==> config.mk <==
export PLATFORM = asap7
export DESIGN_NAME = n8_serial_reader
export DESIGN_NICKNAME = d
export VERILOG_FILES = /design/src/rtl/n8_pkg.sv /design/src/rtl/n8_phase_timer.sv /design/src/rtl/n8_serial_reader.sv
export SDC_FILE = /design/constraint.sdc
export NUM_CORES = 1
export LEC_CHECK = 0
export BUFFER_PORTS_ARGS = -buffer_cell BUFx2_ASAP7_75t_R
export CORE_ASPECT_RATIO = 1.2
export CORE_MARGIN = 2
export CORE_UTILIZATION = 58
export CORNER = WC
export DETAILED_ROUTE_END_ITERATION = 16
export GPL_TIMING_DRIVEN = 1
export PLACE_DENSITY = 0.79
export SYNTH_ARGS = -nofsm -noshare
export SYNTH_HDL_FRONTEND = slang
export SYNTH_SLANG_ARGS = --single-unit
==> constraint.sdc <==
# times in ps, capacitances in fF
create_clock -name clk -period 590 [get_ports clk]
set_input_delay 118 -clock clk [delete_from_list [all_inputs] [get_ports clk]]
set_output_delay 118 -clock clk [all_outputs]
set_load 0.5 [all_outputs]
==> src/rtl/n8_pkg.sv <==
// Shared types and constants for the N8 controller reader.
// Button indices follow the controller's shift order.
package n8_pkg;

    typedef enum logic [2:0] {
        ST_LATCH,
        ST_PULSE_HI,
        ST_PULSE_LO,
        ST_DONE,
        ST_IDLE
    } n8_state_t;

    localparam int N8_BUTTONS = 8;

    localparam int BTN_A      = 0;
    localparam int BTN_B      = 1;
    localparam int BTN_SELECT = 2;
    localparam int BTN_START  = 3;
    localparam int BTN_UP     = 4;
    localparam int BTN_DOWN   = 5;
    localparam int BTN_LEFT   = 6;
    localparam int BTN_RIGHT  = 7;

endpackage

==> src/rtl/n8_phase_timer.sv <==
// Loadable down-counter; done is high while the count sits at zero.
// Loading N-1 on state entry makes the state last exactly N cycles.
module n8_phase_timer #(
    parameter int W = 8
) (
    input  logic         clk,
    input  logic         reset,
    input  logic         load,
    input  logic [W-1:0] load_val,
    output logic         done
);

    logic [W-1:0] cnt;

    always_ff @(posedge clk) begin
        if (reset) begin
            cnt <= '0;
        end else if (load) begin
            cnt <= load_val;
        end else if (cnt != '0) begin
            cnt <= cnt - W'(1);
        end
    end

    assign done = (cnt == '0);

endmodule

==> src/rtl/n8_serial_reader.sv <==
// Polls an N8 controller: drives latch/pulse, shifts in 8 active-low
// bits and publishes per-frame button levels and press events.
module n8_serial_reader
    import n8_pkg::*;
#(
    parameter int LATCH_CYCLES = 600,
    parameter int HALF_CYCLES  = 300,
    parameter int POLL_CYCLES  = 833333
) (
    input  logic                  clk,
    input  logic                  reset,
    input  logic                  data_in,
    output logic                  latch,
    output logic                  pulse,
    output logic [N8_BUTTONS-1:0] buttons,
    output logic [N8_BUTTONS-1:0] press,
    output logic                  up,
    output logic                  down,
    output logic                  select,
    output logic                  start,
    output logic                  frame_valid
);

    localparam int TMAX = (LATCH_CYCLES > HALF_CYCLES) ? LATCH_CYCLES
                                                       : HALF_CYCLES;
    localparam int TW = (TMAX > 1) ? $clog2(TMAX) : 1;
    localparam int PW = (POLL_CYCLES > 1) ? $clog2(POLL_CYCLES) : 1;

    localparam logic [TW-1:0] T_LATCH = TW'(LATCH_CYCLES - 1);
    localparam logic [TW-1:0] T_HALF  = TW'(HALF_CYCLES - 1);
    localparam logic [PW-1:0] P_LAST  = PW'(POLL_CYCLES - 1);

    n8_state_t             state;
    n8_state_t             state_nx;
    logic [2:0]            idx;
    logic [N8_BUTTONS-1:0] shift;
    logic [PW-1:0]         poll;
    logic                  t_load;
    logic [TW-1:0]         t_val;
    logic                  t_done;
    logic                  sample;

    assign sample = ~data_in;

    n8_phase_timer #(
        .W(TW)
    ) u_timer (
        .clk     (clk),
        .reset   (reset),
        .load    (t_load),
        .load_val(t_val),
        .done    (t_done)
    );

    always_comb begin
        state_nx = state;
        t_load   = 1'b0;
        t_val    = T_HALF;
        unique case (state)
            ST_IDLE: begin
                if (poll == '0) begin
                    state_nx = ST_LATCH;
                    t_load   = 1'b1;
                    t_val    = T_LATCH;
                end
            end
            ST_LATCH: begin
                if (t_done) begin
                    state_nx = ST_PULSE_HI;
                    t_load   = 1'b1;
                end
            end
            ST_PULSE_HI: begin
                if (t_done) begin
                    state_nx = ST_PULSE_LO;
                    t_load   = 1'b1;
                end
            end
            ST_PULSE_LO: begin
                if (t_done) begin
                    if (idx == 3'd7) begin
                        state_nx = ST_DONE;
                    end else begin
                        state_nx = ST_PULSE_HI;
                        t_load   = 1'b1;
                    end
                end
            end
            ST_DONE: state_nx = ST_IDLE;
            default: state_nx = ST_IDLE;
        endcase
    end

    // Reset parks in IDLE with poll=0, so the next edge starts a latch.
    always_ff @(posedge clk) begin
        if (reset) begin
            state   <= ST_IDLE;
            idx     <= '0;
            shift   <= '0;
            poll    <= '0;
            buttons <= '0;
            press   <= '0;
        end else begin
            state <= state_nx;
            poll  <= (poll == P_LAST) ? '0 : poll + PW'(1);
            press <= '0;
            if (state == ST_LATCH && t_done) begin
                shift[0] <= sample;
                idx      <= 3'd1;
            end
            if (state == ST_PULSE_LO && t_done) begin
                shift[idx] <= sample;
                idx        <= idx + 3'd1;
                if (idx == 3'd7) begin
                    buttons <= {sample, shift[6:0]};
                    press   <= {sample, shift[6:0]} & ~buttons;
                end
            end
        end
    end

    assign latch       = (state == ST_LATCH);
    assign pulse       = (state == ST_PULSE_HI);
    assign frame_valid = (state == ST_DONE);

    assign up     = press[BTN_UP];
    assign down   = press[BTN_DOWN];
    assign select = press[BTN_SELECT];
    assign start  = press[BTN_START];

endmodule

Word level (Yosys, flattened, before mapping):

Index checks and enable logic that the tools add are counted.

* word-level logic and storage cells: 65
* register bits after elaboration: 60
* bits in writable memories: 0
* input bits: 3
* output and inout port bits: 23
* bits in latches: 0
* memories kept: 0
* memory bits (read-only): 0

* mux-type cells: 23
* $mul: 0
* equality and inequality tests: 10
* add/subtract/negate cells: 3
* bitwise gates (word level): 5
* shifts and indexed selects: 0
* divide/modulo/power cells: 0
* $lt $le $gt $ge: 2
* reductions and logical operators: 14

Operator list (number)
* 2-to-1 mux 10 bit: 4
* adder 20 x 1 -> 20 bit, second input constant: 1
* == test 20 bit, second input constant: 1
* logical NOT 20 bit: 1
* 2-to-1 mux 3 bit: 6
* one-hot mux 3 bit (4 select lines): 1
* logical NOT 10 bit: 1
* nonzero test 10 bit: 1
* subtractor 10 x 1 -> 10 bit, second input constant: 1
* AND 8 bit: 1
* bitwise mux 8 bit: 1
* 2-to-1 mux 1 bit: 8
* inverter 8 bit: 1
* == test 3 x 2 -> 1 bit, second input constant: 2
* == test 3 bit, second input constant: 2
* less-than comparator 3 x 4 -> 1 bit, second input constant: 1
* != test 2 x 1 -> 1 bit, second input constant: 2
* != test 2 bit, second input constant: 2
* AND reduction 4 bit: 1
* nonzero test 2 bit: 2
* OR reduction 2 bit: 2
* adder 3 x 1 -> 3 bit, second input constant: 1
* demux 1 bit (select 3 bit): 1
* == test 3 x 1 -> 1 bit, second input constant: 1
* 8 further kinds: 12

Logic depth before layout (Yosys ltp):

Gate-level depths: netlist (run 1).

* depth after elaboration: 6
* gate-level depth with buffers: 8
* gate-level depth less buffers: 5

Hierarchy:

Synthesis (run 1) repeated with hierarchy kept, for this count alone.

* cell total of the unflattened synthesis: 342
* area, all modules: 44.688 um^2

Modules (own cells, without submodules)
* n8_serial_reader: cells an instance 277, times used 1, area each 35.648 um^2, sequential area each 14.288 um^2
* n8_phase_timer: cells an instance 65, times used 1, area each 9.040 um^2, sequential area each 2.916 um^2

Least setup slack after synthesis (run 1):

OpenSTA, ideal clock, no wires.

* path type: register to register
* start: register poll[2]
* end: register poll[16]
* required time: 561.9 ps
* library setup time: 28.1 ps
* period minus slack after synthesis: 473.5 ps
* path slack: 116.5 ps
* stages on the path, launching flop included: 6
* path buffers: 0
* arrival: 445.4 ps
* path through: DFFHQNx1 > OR4x1 > OR5x1 > OR4x1 > XOR2x2 > AND2x2

* word-level cells in the longest chain between the ends: 2
* elaborated cells on any way between the ends: 3
* classes of those cells: add/sub: 1; eq/ne: 1; reduce/logical: 1

RTL lines
* start, declared: line n8_serial_reader.sv:37 `logic [PW-1:0] poll;`
* start signal, assigned: line n8_serial_reader.sv:105 `poll <= (poll == P_LAST) ? '0 : poll + PW'(1);`
* branches (longest 2 deep; another with adder 20 x 1 -> 20 bit)

Several ways; the timed one is not identified.
A chain may end at the register's enable or synchronous reset.

Final worst setup path (run 1):

Same ends and word-level chain as after synthesis.

==> results of run 1 <==
## registers in the layout, indices dropped and copies added, names as in the netlist
| name | count |
|---|---|
| state | 3 |
| shift | 7 |
| buttons | 8 |
| press | 8 |
| poll | 20 |
| idx | 3 |
| u_timer.cnt | 10 |
## cell type report
cell class | count | area [um^2]
Clock buffer | 14 | 1.24
Clock inverter | 1 | 0.0729
Fill cell | 369 | 24.2
Inverter | 31 | 1.36
Multi-Input combinational cell | 194 | 19.8
Sequential cell | 59 | 17.2
Tap cell | 66 | 1.92
Timing Repair Buffer | 28 | 2.04
## routing by layer
metal,GRT usage [%],vias to the layer above,share of wire [%]
M5,1.96,0,3.1
M4,2.31,24,7.0
M1,-,1100,-
M6,0,0,0
M7,0,-,0
M2,10.9,1451,38
M3,11.6,110,52
## stage by stage
| step | util [%] | total power [mW] | instance area (um^2) |
|---|---|---|---|
| finish | 64.3 | 0.221 | 43.6 |
| global route | 64.3 | 0.229 | 43.6 |
| CTS | 64.3 | 0.221 | 43.6 |
| detailed placement | 62.3 | 0.168 | 42.3 |
| global placement | 62.3 | 0.167 | 42.3 |
| floorplan | - | 0.166 | 40.9 |
## worst min path at each step
stage / end / slack [ps] / cells after the start
CTS: u_timer.cnt[9] / 60 / 2
floorplan: press[6] / 81 / 1
detailed placement: press[4] / 83 / 1
global route: u_timer.cnt[9] / 55 / 2
global placement: press[2] / 82 / 1
finish: u_timer.cnt[9] / 64 / 2
## where the power goes
part	switching, mW	total [mW]	internal, mW
clock network	0.0315	0.0569	0.0253
logic	0.0264	0.0541	0.0274
registers	0.00683	0.110	0.103
## cell families after synthesis
logic type             share of synthesized area (%)
flip-flops                                      42.1
buffers and inverters                           9.62
XOR/XNOR                                        3.14
AO/OA/AOI/OAI                                   14.4
AND/OR/NAND/NOR                                 30.8
## cell usage in the layout (no fill, tap or decap), types with 7 or more instances in the layout
cell type,instances
AND3x1,34
BUFx2,39
AOI21x1,7
NOR2x1,9
OR2x2,7
AND5x1,7
AO21x1,9
NAND2x1,22
OAI21x1,7
OR3x1,22
AND2x2,13
OA211x2,16
AND4x1,8
INVx1,31
DFFHQNx1,59
==> qor.yml, run 1 <==
gp_routability_congestion: 0.537
skew_ps: 9.91
cts_root_buffer: "BUFx2"
synth_top_area_share_pct: 42.1
io_buffer_count: 25
first_pass_grt_wire_length_um: 1130
post_cts.repair.setup_buffers: 0
timing.critical_path.mode_cell: "OR4x1"
postSynth.asyncResetShare_pct: 0
max_freq_mhz: 2000
critical_path.endpoint_type: "register"
critical_path_cell_by_cell: "OR4x1, OR5x1, OR4x1, XOR2x2, AND2x2"
reg2reg_to: "poll[16]"
routed-wl-m3_um: 346
r2r.worst_path.cells: 5
routed_via_density: 6.83
worst_rel_slew_slack_pct: 34.7
leakagePower_nw: 542
layout-area-overhead-vs-synth_pct: 6.59
cts.hold.buffers_added: 0
antennaDiodeCount: 0
syn-instance-count: 319
core_area_um2: 67.8
grt-ovfl-total: 0
cp.arrival_ps: 572
timing.critical_path.buf_inv: 0
path_depth: 5
synth_top_cell_by_area: "DFFHQNx1"
crit_path_max_fanout: 7
drt_first_iter_violations: 74
drc: 0
drt_wl_total_um: 669
timing_hold_violations_final: 0
clock_sinks: 59
timing.critical_path.max_delay_family: "simple AND/OR/NAND/NOR gates"
cts_buffers: 9
numPlacedInstances: 378
timing.final.setup_violations: 0
crit_slowest_cell: "DFFHQNx1"
critical_path_class: "register to register"
bufs_on_longest_clock_path: 2
vdd_drop_max_uv: 1300
hold_startpoint: "reset"
finalCritPeriodShare_pct: 84.9
outcome: "completed"
pwr_density_cell_nw_per_um2: 5070
std_cell_rows: 33
final-instance-count-excl-fill: 393
post_drt_wl_per_cell_um: 1.70
timing.final.ws_setup_ps: 88.9
grt_setup_unrepaired: "no"
crit-reg2reg-launch: "poll[2]"
drt-pass1-iter-count: 4
cpPeakStageDelay_ps: 112
number_of_maximum_capacitance_constraint_violations: 0
worst_hold_path_type: "primary input to register"
post_synth.cell_area_avg_um2: 0.128
synthesis.yosys.warnings: 1
route.vias.total: 2685
post-synth-top-count-cell: "DFFHQNx1"
fin_crit_period_ps: 501
synth-seq-cells: 59
clk-insertion-delay-late_ps: 93
synth_top_flop_cell: "DFFHQNx1"
postSynthNetCount: 322
synth.area.top_cells: "DFFHQNx1 42%, AND3x1 7.3%, BUFx2 5.9%, NAND2x1 4.7%, OR3x1 4.7%"
synth_common_cells: "59 x DFFHQNx1, 34 x AND3x1, 33 x BUFx2"
floorplan.io_pins: 26
htree_levels: 3
post_cts.resized_instances: 0
initial_utilization_pct: 60.3
netlist-cell-type-count: 26
first_global_vias: 2554
ys_seq_area_share_pct: 42.1
antenna_left: 0
timing.setup.tns_ps: 0
holdWs_ps: 63.8
drive_above_1_share_pct: 28.4
ff2ff_setup_slack_ps: 89
cp-start-kind: "register"
die_w_um: 11.7
detailedPlacementHpwl_um: 495
tightest_slew_ps: 209
mappedNetlistArea_um2: 40.9
clk_pin_slew_worst_paths_ps: 45
cp_data_required_time_ps: 661
dieArea_um2: 154
tritoncts: "done"
startpoint: "poll[2]"
floorplan.die.height_um: 13.2
grt_max_degree: 24
grt.total_usage_pct: 5.53
endpoint: "poll[16]"
m2_length_um: 253
pre_cts_ws_ps: 96.5
fin_nets: 326
timing.final.max_slew_violations: 0
detailroute.wirelength.m4_um: 47
(Power assumes the default switching activity.)
==> inputs of run 2 (changes only) <==
--- a/config.mk
+++ b/config.mk
@@ -5,6 +5,7 @@
 export SDC_FILE = /design/constraint.sdc
 export NUM_CORES = 1
 export LEC_CHECK = 0
+export ABC_AREA = 1
 export BUFFER_PORTS_ARGS = -buffer_cell BUFx2_ASAP7_75t_R
 export CORE_ASPECT_RATIO = 1.2
 export CORE_MARGIN = 2
==> constraint.sdc (replaced) <==
# times in ps, capacitances in fF
create_clock -name clk -period 520 [get_ports clk]
set_input_delay 104 -clock clk [delete_from_list [all_inputs] [get_ports clk]]
set_output_delay 104 -clock clk [all_outputs]
set_load 0.5 [all_outputs]
==> qor.yml, run 2 <==
outcome: "completed"  # unchanged
netlist-cell-type-count: 27  # was 26
fin_nets: 399  # was 326
finalCritPeriodShare_pct: 93.2  # was 84.9%
detailroute.wirelength.m4_um: 51  # was 47 um
crit-reg2reg-launch: "u_timer.cnt[0]"  # was poll[2]
critical_path.endpoint_type: "register"  # unchanged
worst_hold_path_type: "primary input to register"  # unchanged
initial_utilization_pct: 61.1  # was 60.3%
drt_wl_total_um: 708  # was 669 um
syn-instance-count: 371  # was 319
timing.final.max_slew_violations: 0  # unchanged
layout-area-overhead-vs-synth_pct: 10.1  # was 6.59%
worst_rel_slew_slack_pct: 43.9  # was 34.7%
fill_cells: 405  # was 369
report.power.total_mw: 0.300  # was 0.221 mW
tightest_slew_ps: 179  # was 209 ps
fin_crit_period_ps: 485  # was 501 ps
largest_reg_flops: 20  # unchanged
synth_top_cell_by_area: "DFFHQNx1"  # unchanged
synthesis.yosys.warnings: 1  # unchanged
io_buffer_count: 25  # unchanged
hold_startpoint: "reset"  # unchanged
core_area_um2: 76.5  # was 67.8 um^2
antennaDiodeCount: 0  # unchanged
leakagePower_nw: 627  # was 542 nW
cts.hold.buffers_added: 0  # unchanged
r2r.worst_path.cells: 8  # was 5
post_drt_wl_per_cell_um: 1.50  # was 1.70 um
power.internal_mw: 0.204  # was 0.156 mW
ff2ff_setup_slack_ps: 35  # was 89 ps
pwr_density_cell_nw_per_um2: 5820  # was 5070 nW/um^2
final-instance-count-excl-fill: 471  # was 393
top_register: "poll"  # unchanged
timing.final.setup_violations: 0  # unchanged
timing_hold_violations_final: 0  # unchanged
routed_via_density: 6.01  # was 6.83
cell_depth_of_the_worst_min_delay_path: 2  # unchanged
cts_root_buffer: "BUFx2"  # unchanged
tritoncts: "done"  # unchanged
fin_util_pct: 67.3  # was 64.3%
m2_length_um: 282  # was 253 um
critical_path_class: "register to register"  # unchanged
cp_data_required_time_ps: 608  # was 661 ps
grt-ovfl-total: 0  # unchanged
post-synth-top-count-cell: "INVx1"  # was DFFHQNx1
synth_top_flop_cell: "DFFHQNx1"  # unchanged
multi_input_comb_area_um2: 25.6  # was 19.8 um^2
timing.setup.tns_ps: 0  # unchanged
drt-pass1-iter-count: 2  # was 4
synth_top_area_share_pct: 36.8  # was 42.1%
clk_pin_slew_worst_paths_ps: 46  # was 45 ps
floorplan.die.height_um: 13.8  # was 13.2 um
drive_above_1_share_pct: 27.9  # was 28.4%
post_synth.cell_area_avg_um2: 0.126  # was 0.128 um^2
cts_buffers: 9  # unchanged
cp.arrival_ps: 573  # was 572 ps
ff_latch_area_um2: 17.2  # unchanged
first_pass_grt_wire_length_um: 1220  # was 1130 um
number_of_maximum_capacitance_constraint_violations: 0  # unchanged
first_global_vias: 2700  # was 2554
mappedNetlistArea_um2: 46.8  # was 40.9 um^2
post_cts.resized_instances: 0  # unchanged
vdd_drop_max_uv: 2000  # was 1300 uV
clk-insertion-delay-late_ps: 93  # about the same
clock_sinks: 59  # unchanged
htree_levels: 3  # unchanged
route.vias.total: 2832  # was 2685
dieArea_um2: 169  # was 154 um^2
drc: 0  # unchanged
die_w_um: 12.2  # was 11.7 um
antenna_left: 0  # unchanged
switching_share_pct: 31.6  # was 29.3%
timing.hold.worst_endpoint: "state[1]"  # was u_timer.cnt[9]
commonest_cells_after_routing_fill_and_taps_aside: "64 x INVx1, 59 x DFFHQNx1, 41 x NOR2x1"  # was 59 x DFFHQNx1, 39 x BUFx2, 34 x AND3x1
max_freq_mhz: 2060  # was 2000 MHz
std_cell_rows: 35  # was 33
cp-start-kind: "register"  # unchanged
routed-wl-m3_um: 365  # was 346 um
synth_common_cells: "64 x INVx1, 59 x DFFHQNx1, 41 x NOR2x1"  # was 59 x DFFHQNx1, 34 x AND3x1, 33 x BUFx2
crit_path_max_fanout: 10  # was 7
ys_seq_area_share_pct: 36.8  # was 42.1%
synth.area.top_cells: "DFFHQNx1 37%, NOR2x1 7.7%, INVx1 6.0%, NAND2x1 5.8%, NOR3x1 4.8%"  # was DFFHQNx1 42%, AND3x1 7.3%, BUFx2 5.9%, NAND2x1 4.7%, OR3x1 4.7%
gp_routability_congestion: 0.562  # was 0.537
synth-seq-cells: 59  # unchanged
p_switching_mw: 0.0949  # was 0.0647 mW
top_regs: "poll: 20 flops, u_timer.cnt: 10 flops"  # unchanged
skew_ps: 9.53  # was 9.91 ps
grt.total_usage_pct: 5.40  # was 5.53%
postSynthNetCount: 374  # was 322
grt_max_degree: 18  # was 24
postSynth.asyncResetShare_pct: 0  # unchanged
clock_power_share_pct: 27.1  # was 25.7%
comb_power_share_pct: 29.7  # was 24.5%
fin_area_um2: 51.5  # was 43.6 um^2
layout_commonest_cell: "INVx1"  # was DFFHQNx1
detailedPlacementHpwl_um: 562  # was 495 um
grt_setup_unrepaired: "no"  # unchanged
reg2reg_to: "buttons[3]"  # was poll[16]
floorplan.io_pins: 26  # unchanged
bufs_on_longest_clock_path: 2  # unchanged
power.share.sequential_pct: 43.2  # was 49.8%
drt_first_iter_violations: 85  # was 74
post_cts.repair.setup_buffers: 0  # unchanged
numPlacedInstances: 455  # was 378
postPlaceCellArea_um2: 49.8  # was 42.3 um^2
==> run 2: cell types whose count changed after synthesis, moves of 14 or more <==
cell     before  now
AND3x1       34   20
BUFx2        33   13
INVx1        31   64
NOR2x1        9   41
NOR3x1        0   14
OA211x2      16    0
==> run 2: layer usage <==
layer  GRT usage, %  part of all wire (%)  up-vias
M7                0                     0        -
M6                0                     0        0
M5             1.14                   1.1        0
M4             2.33                   7.2        9
M3             11.3                    52       89
M2             11.3                    40     1518
M1                -                     -     1216
==> run 2: area by class of cell <==
cell class / count / area share, %
well taps: 70 / 3.96
clock inverters: 2 / 0.283
flip-flops and latches: 59 / 33.4
inverters: 65 / 5.55
multi-input cells: 232 / 49.6
repair buffers: 29 / 4.10
clock buffers: 14 / 3.11
==> run 2: how the worst max path moves through the flow <==
stage,cells after the start,start,endpoint
global placement,7,u_timer.cnt[0],press[5]
floorplan,8,u_timer.cnt[4],u_timer.cnt[2]
global route,8,u_timer.cnt[0],buttons[6]
finish,8,u_timer.cnt[0],buttons[3]
detailed placement,7,u_timer.cnt[0],press[1]
CTS,7,u_timer.cnt[1],press[1]
==> run 2: per-stage QoR <==
| stage | worst slack [ps] | hold WS, ps |
|---|---|---|
| finish | 35.2 | 46.8 |
| global route | 13.1 | 37.0 |
| CTS | 21.0 | 43.9 |
| detailed placement | 28.5 | 100 |
| global placement | 41.9 | 97.7 |
| floorplan | 101 | 95.1 |
==> run 2: worst max-delay path: stages (launching register included) <==
cell	delay, ps
DFFHQNx1	108
NAND2x2	38
NOR2x2	39
NAND2x1	44
NOR2x1	43
NAND2x1	77
INVx1	57
OA21x2	46
OA21x2	26
==> run 2: cell families (layout without fill, tap and decap cells) <==
| logic type | count (synthesis) | after routing | share of synthesized area (%) |
|---|---|---|---|
| XOR/XNOR | 12 | 12 | 4.11 |
| flip-flops | 59 | 59 | 36.8 |
| AND/OR/NAND/NOR | 155 | 155 | 33.8 |
| AO/OA/AOI/OAI | 65 | 65 | 16.7 |
| buffers and inverters | 80 | 110 | 8.63 |
==> run 2: power by group through the flow <==
stage	registers, mW	clock network (mW)	logic (mW)
after CTS	0.130	0.0818	0.0895
after detailed placement	0.134	0	0.0891
after global placement	0.134	0	0.0882
after global routing	0.130	0.0861	0.0933
final	0.130	0.0813	0.0890
after floorplan	0.133	0	0.0824
==> inputs of run 3 (changes only) <==
==> constraint.sdc (replaced) <==
# times in ps, capacitances in fF
create_clock -name clk -period 590 [get_ports clk]
set_input_delay 118 -clock clk [delete_from_list [all_inputs] [get_ports clk]]
set_output_delay 118 -clock clk [all_outputs]
set_load 0.5 [all_outputs]
==> qor.yml, run 3 (synthesized netlist as in run 2, its figures left out) <==
vdd_drop_max_uv: 2130  # was 2000 uV
m2_length_um: 299  # was 282 um
top_register: "poll"  # unchanged
first_global_vias: 2722  # was 2700
htree_levels: 3  # unchanged
critical_path.endpoint_type: "register"  # unchanged
layout_commonest_cell: "INVx1"  # unchanged
first_pass_grt_wire_length_um: 1230  # was 1220 um
worst_rel_slew_slack_pct: 34.3  # was 43.9%
critical_path_cell_by_cell: "NAND2x2, NOR2x2, NAND3x2, NOR2x1, INVx1, OR3x1, NOR3x1"  # was NAND2x2, NOR2x2, NAND2x1, NOR2x1, NAND2x1, INVx1, OA21x2, OA21x2
post_cts.resized_instances: 0  # unchanged
ff2ff_setup_slack_ps: 95  # was 35 ps
grt.m3_usage_pct: 11.3  # about the same
dieArea_um2: 169  # unchanged
pwr_density_cell_nw_per_um2: 5260  # was 5820 nW/um^2
tightest_slew_ps: 210  # was 179 ps
grt-ovfl-total: 0  # unchanged
cp-start-kind: "register"  # unchanged
post_drt_wl_per_cell_um: 1.57  # was 1.50 um
critical_path_class: "register to register"  # unchanged
fin_nets: 397  # was 399
number_of_maximum_capacitance_constraint_violations: 0  # unchanged
crit-reg2reg-launch: "u_timer.cnt[0]"  # unchanged
finalCritPeriodShare_pct: 83.9  # was 93.2%
drt_wl_total_um: 734  # was 708 um
path_depth: 7  # was 8
crit_slowest_cell: "DFFHQNx1"  # unchanged
startpoint: "u_timer.cnt[0]"  # unchanged
cp_data_required_time_ps: 674  # was 608 ps
timing_hold_violations_final: 0  # unchanged
use_m2_pct: 12.4  # was 11.3%
clk_pin_slew_worst_paths_ps: 50  # was 46 ps
cts_root_buffer: "BUFx2"  # unchanged
routed-wl-m3_um: 371  # was 365 um
report.power.total_mw: 0.271  # was 0.300 mW
timing.setup.tns_ps: 0  # unchanged
clk-insertion-delay-late_ps: 94  # was 93 ps
detailroute.wirelength.m4_um: 51  # unchanged
gp_routability_congestion: 0.557  # was 0.562
worst_hold_path_type: "primary input to register"  # unchanged
timing.critical_path.buf_inv: 1  # unchanged
std_cell_rows: 35  # unchanged
endpoint: "press[3]"  # was buttons[3]
antennaDiodeCount: 0  # unchanged
fin_util_pct: 67.3  # about the same
max_freq_mhz: 2020  # was 2060 MHz
skew_ps: 9.52  # was 9.53 ps
timing.critical_path.max_delay_family: "simple AND/OR/NAND/NOR gates"  # unchanged
reg2reg_to: "press[3]"  # was buttons[3]
commonest_cells_after_routing_fill_and_taps_aside: "64 x INVx1, 59 x DFFHQNx1, 41 x NOR2x1"  # unchanged
postPlaceCellArea_um2: 49.6  # was 49.8 um^2
grt_setup_unrepaired: "no"  # unchanged
timing.final.setup_violations: 0  # unchanged
drt-pass1-iter-count: 6  # was 2
cts_buffers: 9  # unchanged
fill_cells: 421  # was 405
layout-area-overhead-vs-synth_pct: 10.2  # was 10.1%
top_regs: "poll: 20 flops, u_timer.cnt: 10 flops"  # unchanged
core_area_um2: 76.5  # unchanged
io_buffer_count: 25  # unchanged
drc: 0  # unchanged
bufs_on_longest_clock_path: 2  # unchanged
route.vias.total: 2855  # was 2832
timing.final.ws_setup_ps: 95.0  # was 35.2 ps
grt_max_degree: 23  # was 18
cts.hold.buffers_added: 0  # unchanged
leakagePower_nw: 628  # was 627 nW
clock_sinks: 59  # unchanged
pre_cts_ws_ps: 101  # was 28.5 ps
outcome: "completed"  # unchanged
drive_above_1_share_pct: 27.3  # was 27.9%
detailedPlacementHpwl_um: 578  # was 562 um
cp.arrival_ps: 579  # was 573 ps
tritoncts: "done"  # unchanged
drt_first_iter_violations: 75  # was 85
fin_crit_period_ps: 495  # was 485 ps
routed_via_density: 6.09  # was 6.01
grt.total_usage_pct: 5.52  # was 5.40%
post_cts.repair.setup_buffers: 0  # unchanged
groute.layer.m4.usage_pct: 1.41  # was 2.33%
fin_area_um2: 51.5  # about the same
crit_path_max_fanout: 9  # was 10
global_route.peak_usage_layer: "M2"  # unchanged
initial_utilization_pct: 61.1  # unchanged
timing.final.max_slew_violations: 0  # unchanged
die_w_um: 12.2  # unchanged
largest_reg_flops: 20  # unchanged
floorplan.die.height_um: 13.8  # unchanged
cpPeakStageDelay_ps: 107  # was 108 ps
floorplan.io_pins: 26  # unchanged
r2r.worst_path.cells: 7  # was 8
antenna_left: 0  # unchanged
## run 3: layout make-up
type / instances / area [um^2] / area share, %
multi-input combinational: 232 / 25.5 / 49.6
sequential: 59 / 17.2 / 33.4
inverter: 65 / 2.86 / 5.54
tap: 70 / 2.04 / 3.96
timing repair buffer: 27 / 1.97 / 3.82
clock buffer: 15 / 1.85 / 3.59
clock inverter: 1 / 0.0729 / 0.141
## run 3: worst min-delay path by stage
stage,startpoint,end,cells after the start
after global placement,shift[4],shift[4],2
after global routing,data_in,shift[5],3
after floorplan,shift[3],shift[3],2
after CTS,data_in,shift[5],3
after detailed placement,shift[4],shift[4],2
final,data_in,shift[1],3
## run 3: worst register-to-register path, stage delays in order, from the launching register on
cell and delay [ps]:
DFFHQNx1 107, NAND2x2 38, NOR2x2 40, NAND3x2 63
NOR2x1 56, INVx1 42, OR3x1 98, NOR3x1 45
## run 3: report_power, final
| group | switching [mW] | leakage (nW) | internal (mW) |
|---|---|---|---|
| clock network | 0.0339 | 33.6 | 0.0440 |
| registers | 0.00853 | 152 | 0.105 |
| logic | 0.0417 | 442 | 0.0368 |
## run 3: per-stage QoR
step | std cells | hold WS (ps)
6_report | 469 | 66.6
5_1_grt | 469 | 62.8
4_1_cts | 469 | 66.3
3_5_place_dp | 453 | 98.6
3_3_place_gp | 453 | 97.8
2_1_floorplan | 371 | 95.1
## run 3: routing by layer
layer / part of all wire, % / up-vias
M6: 0 / 0
M1: - / 1212
M7: 0 / -
M4: 6.9 / 15
M2: 41 / 1514
M3: 51 / 114
M5: 1.5 / 0
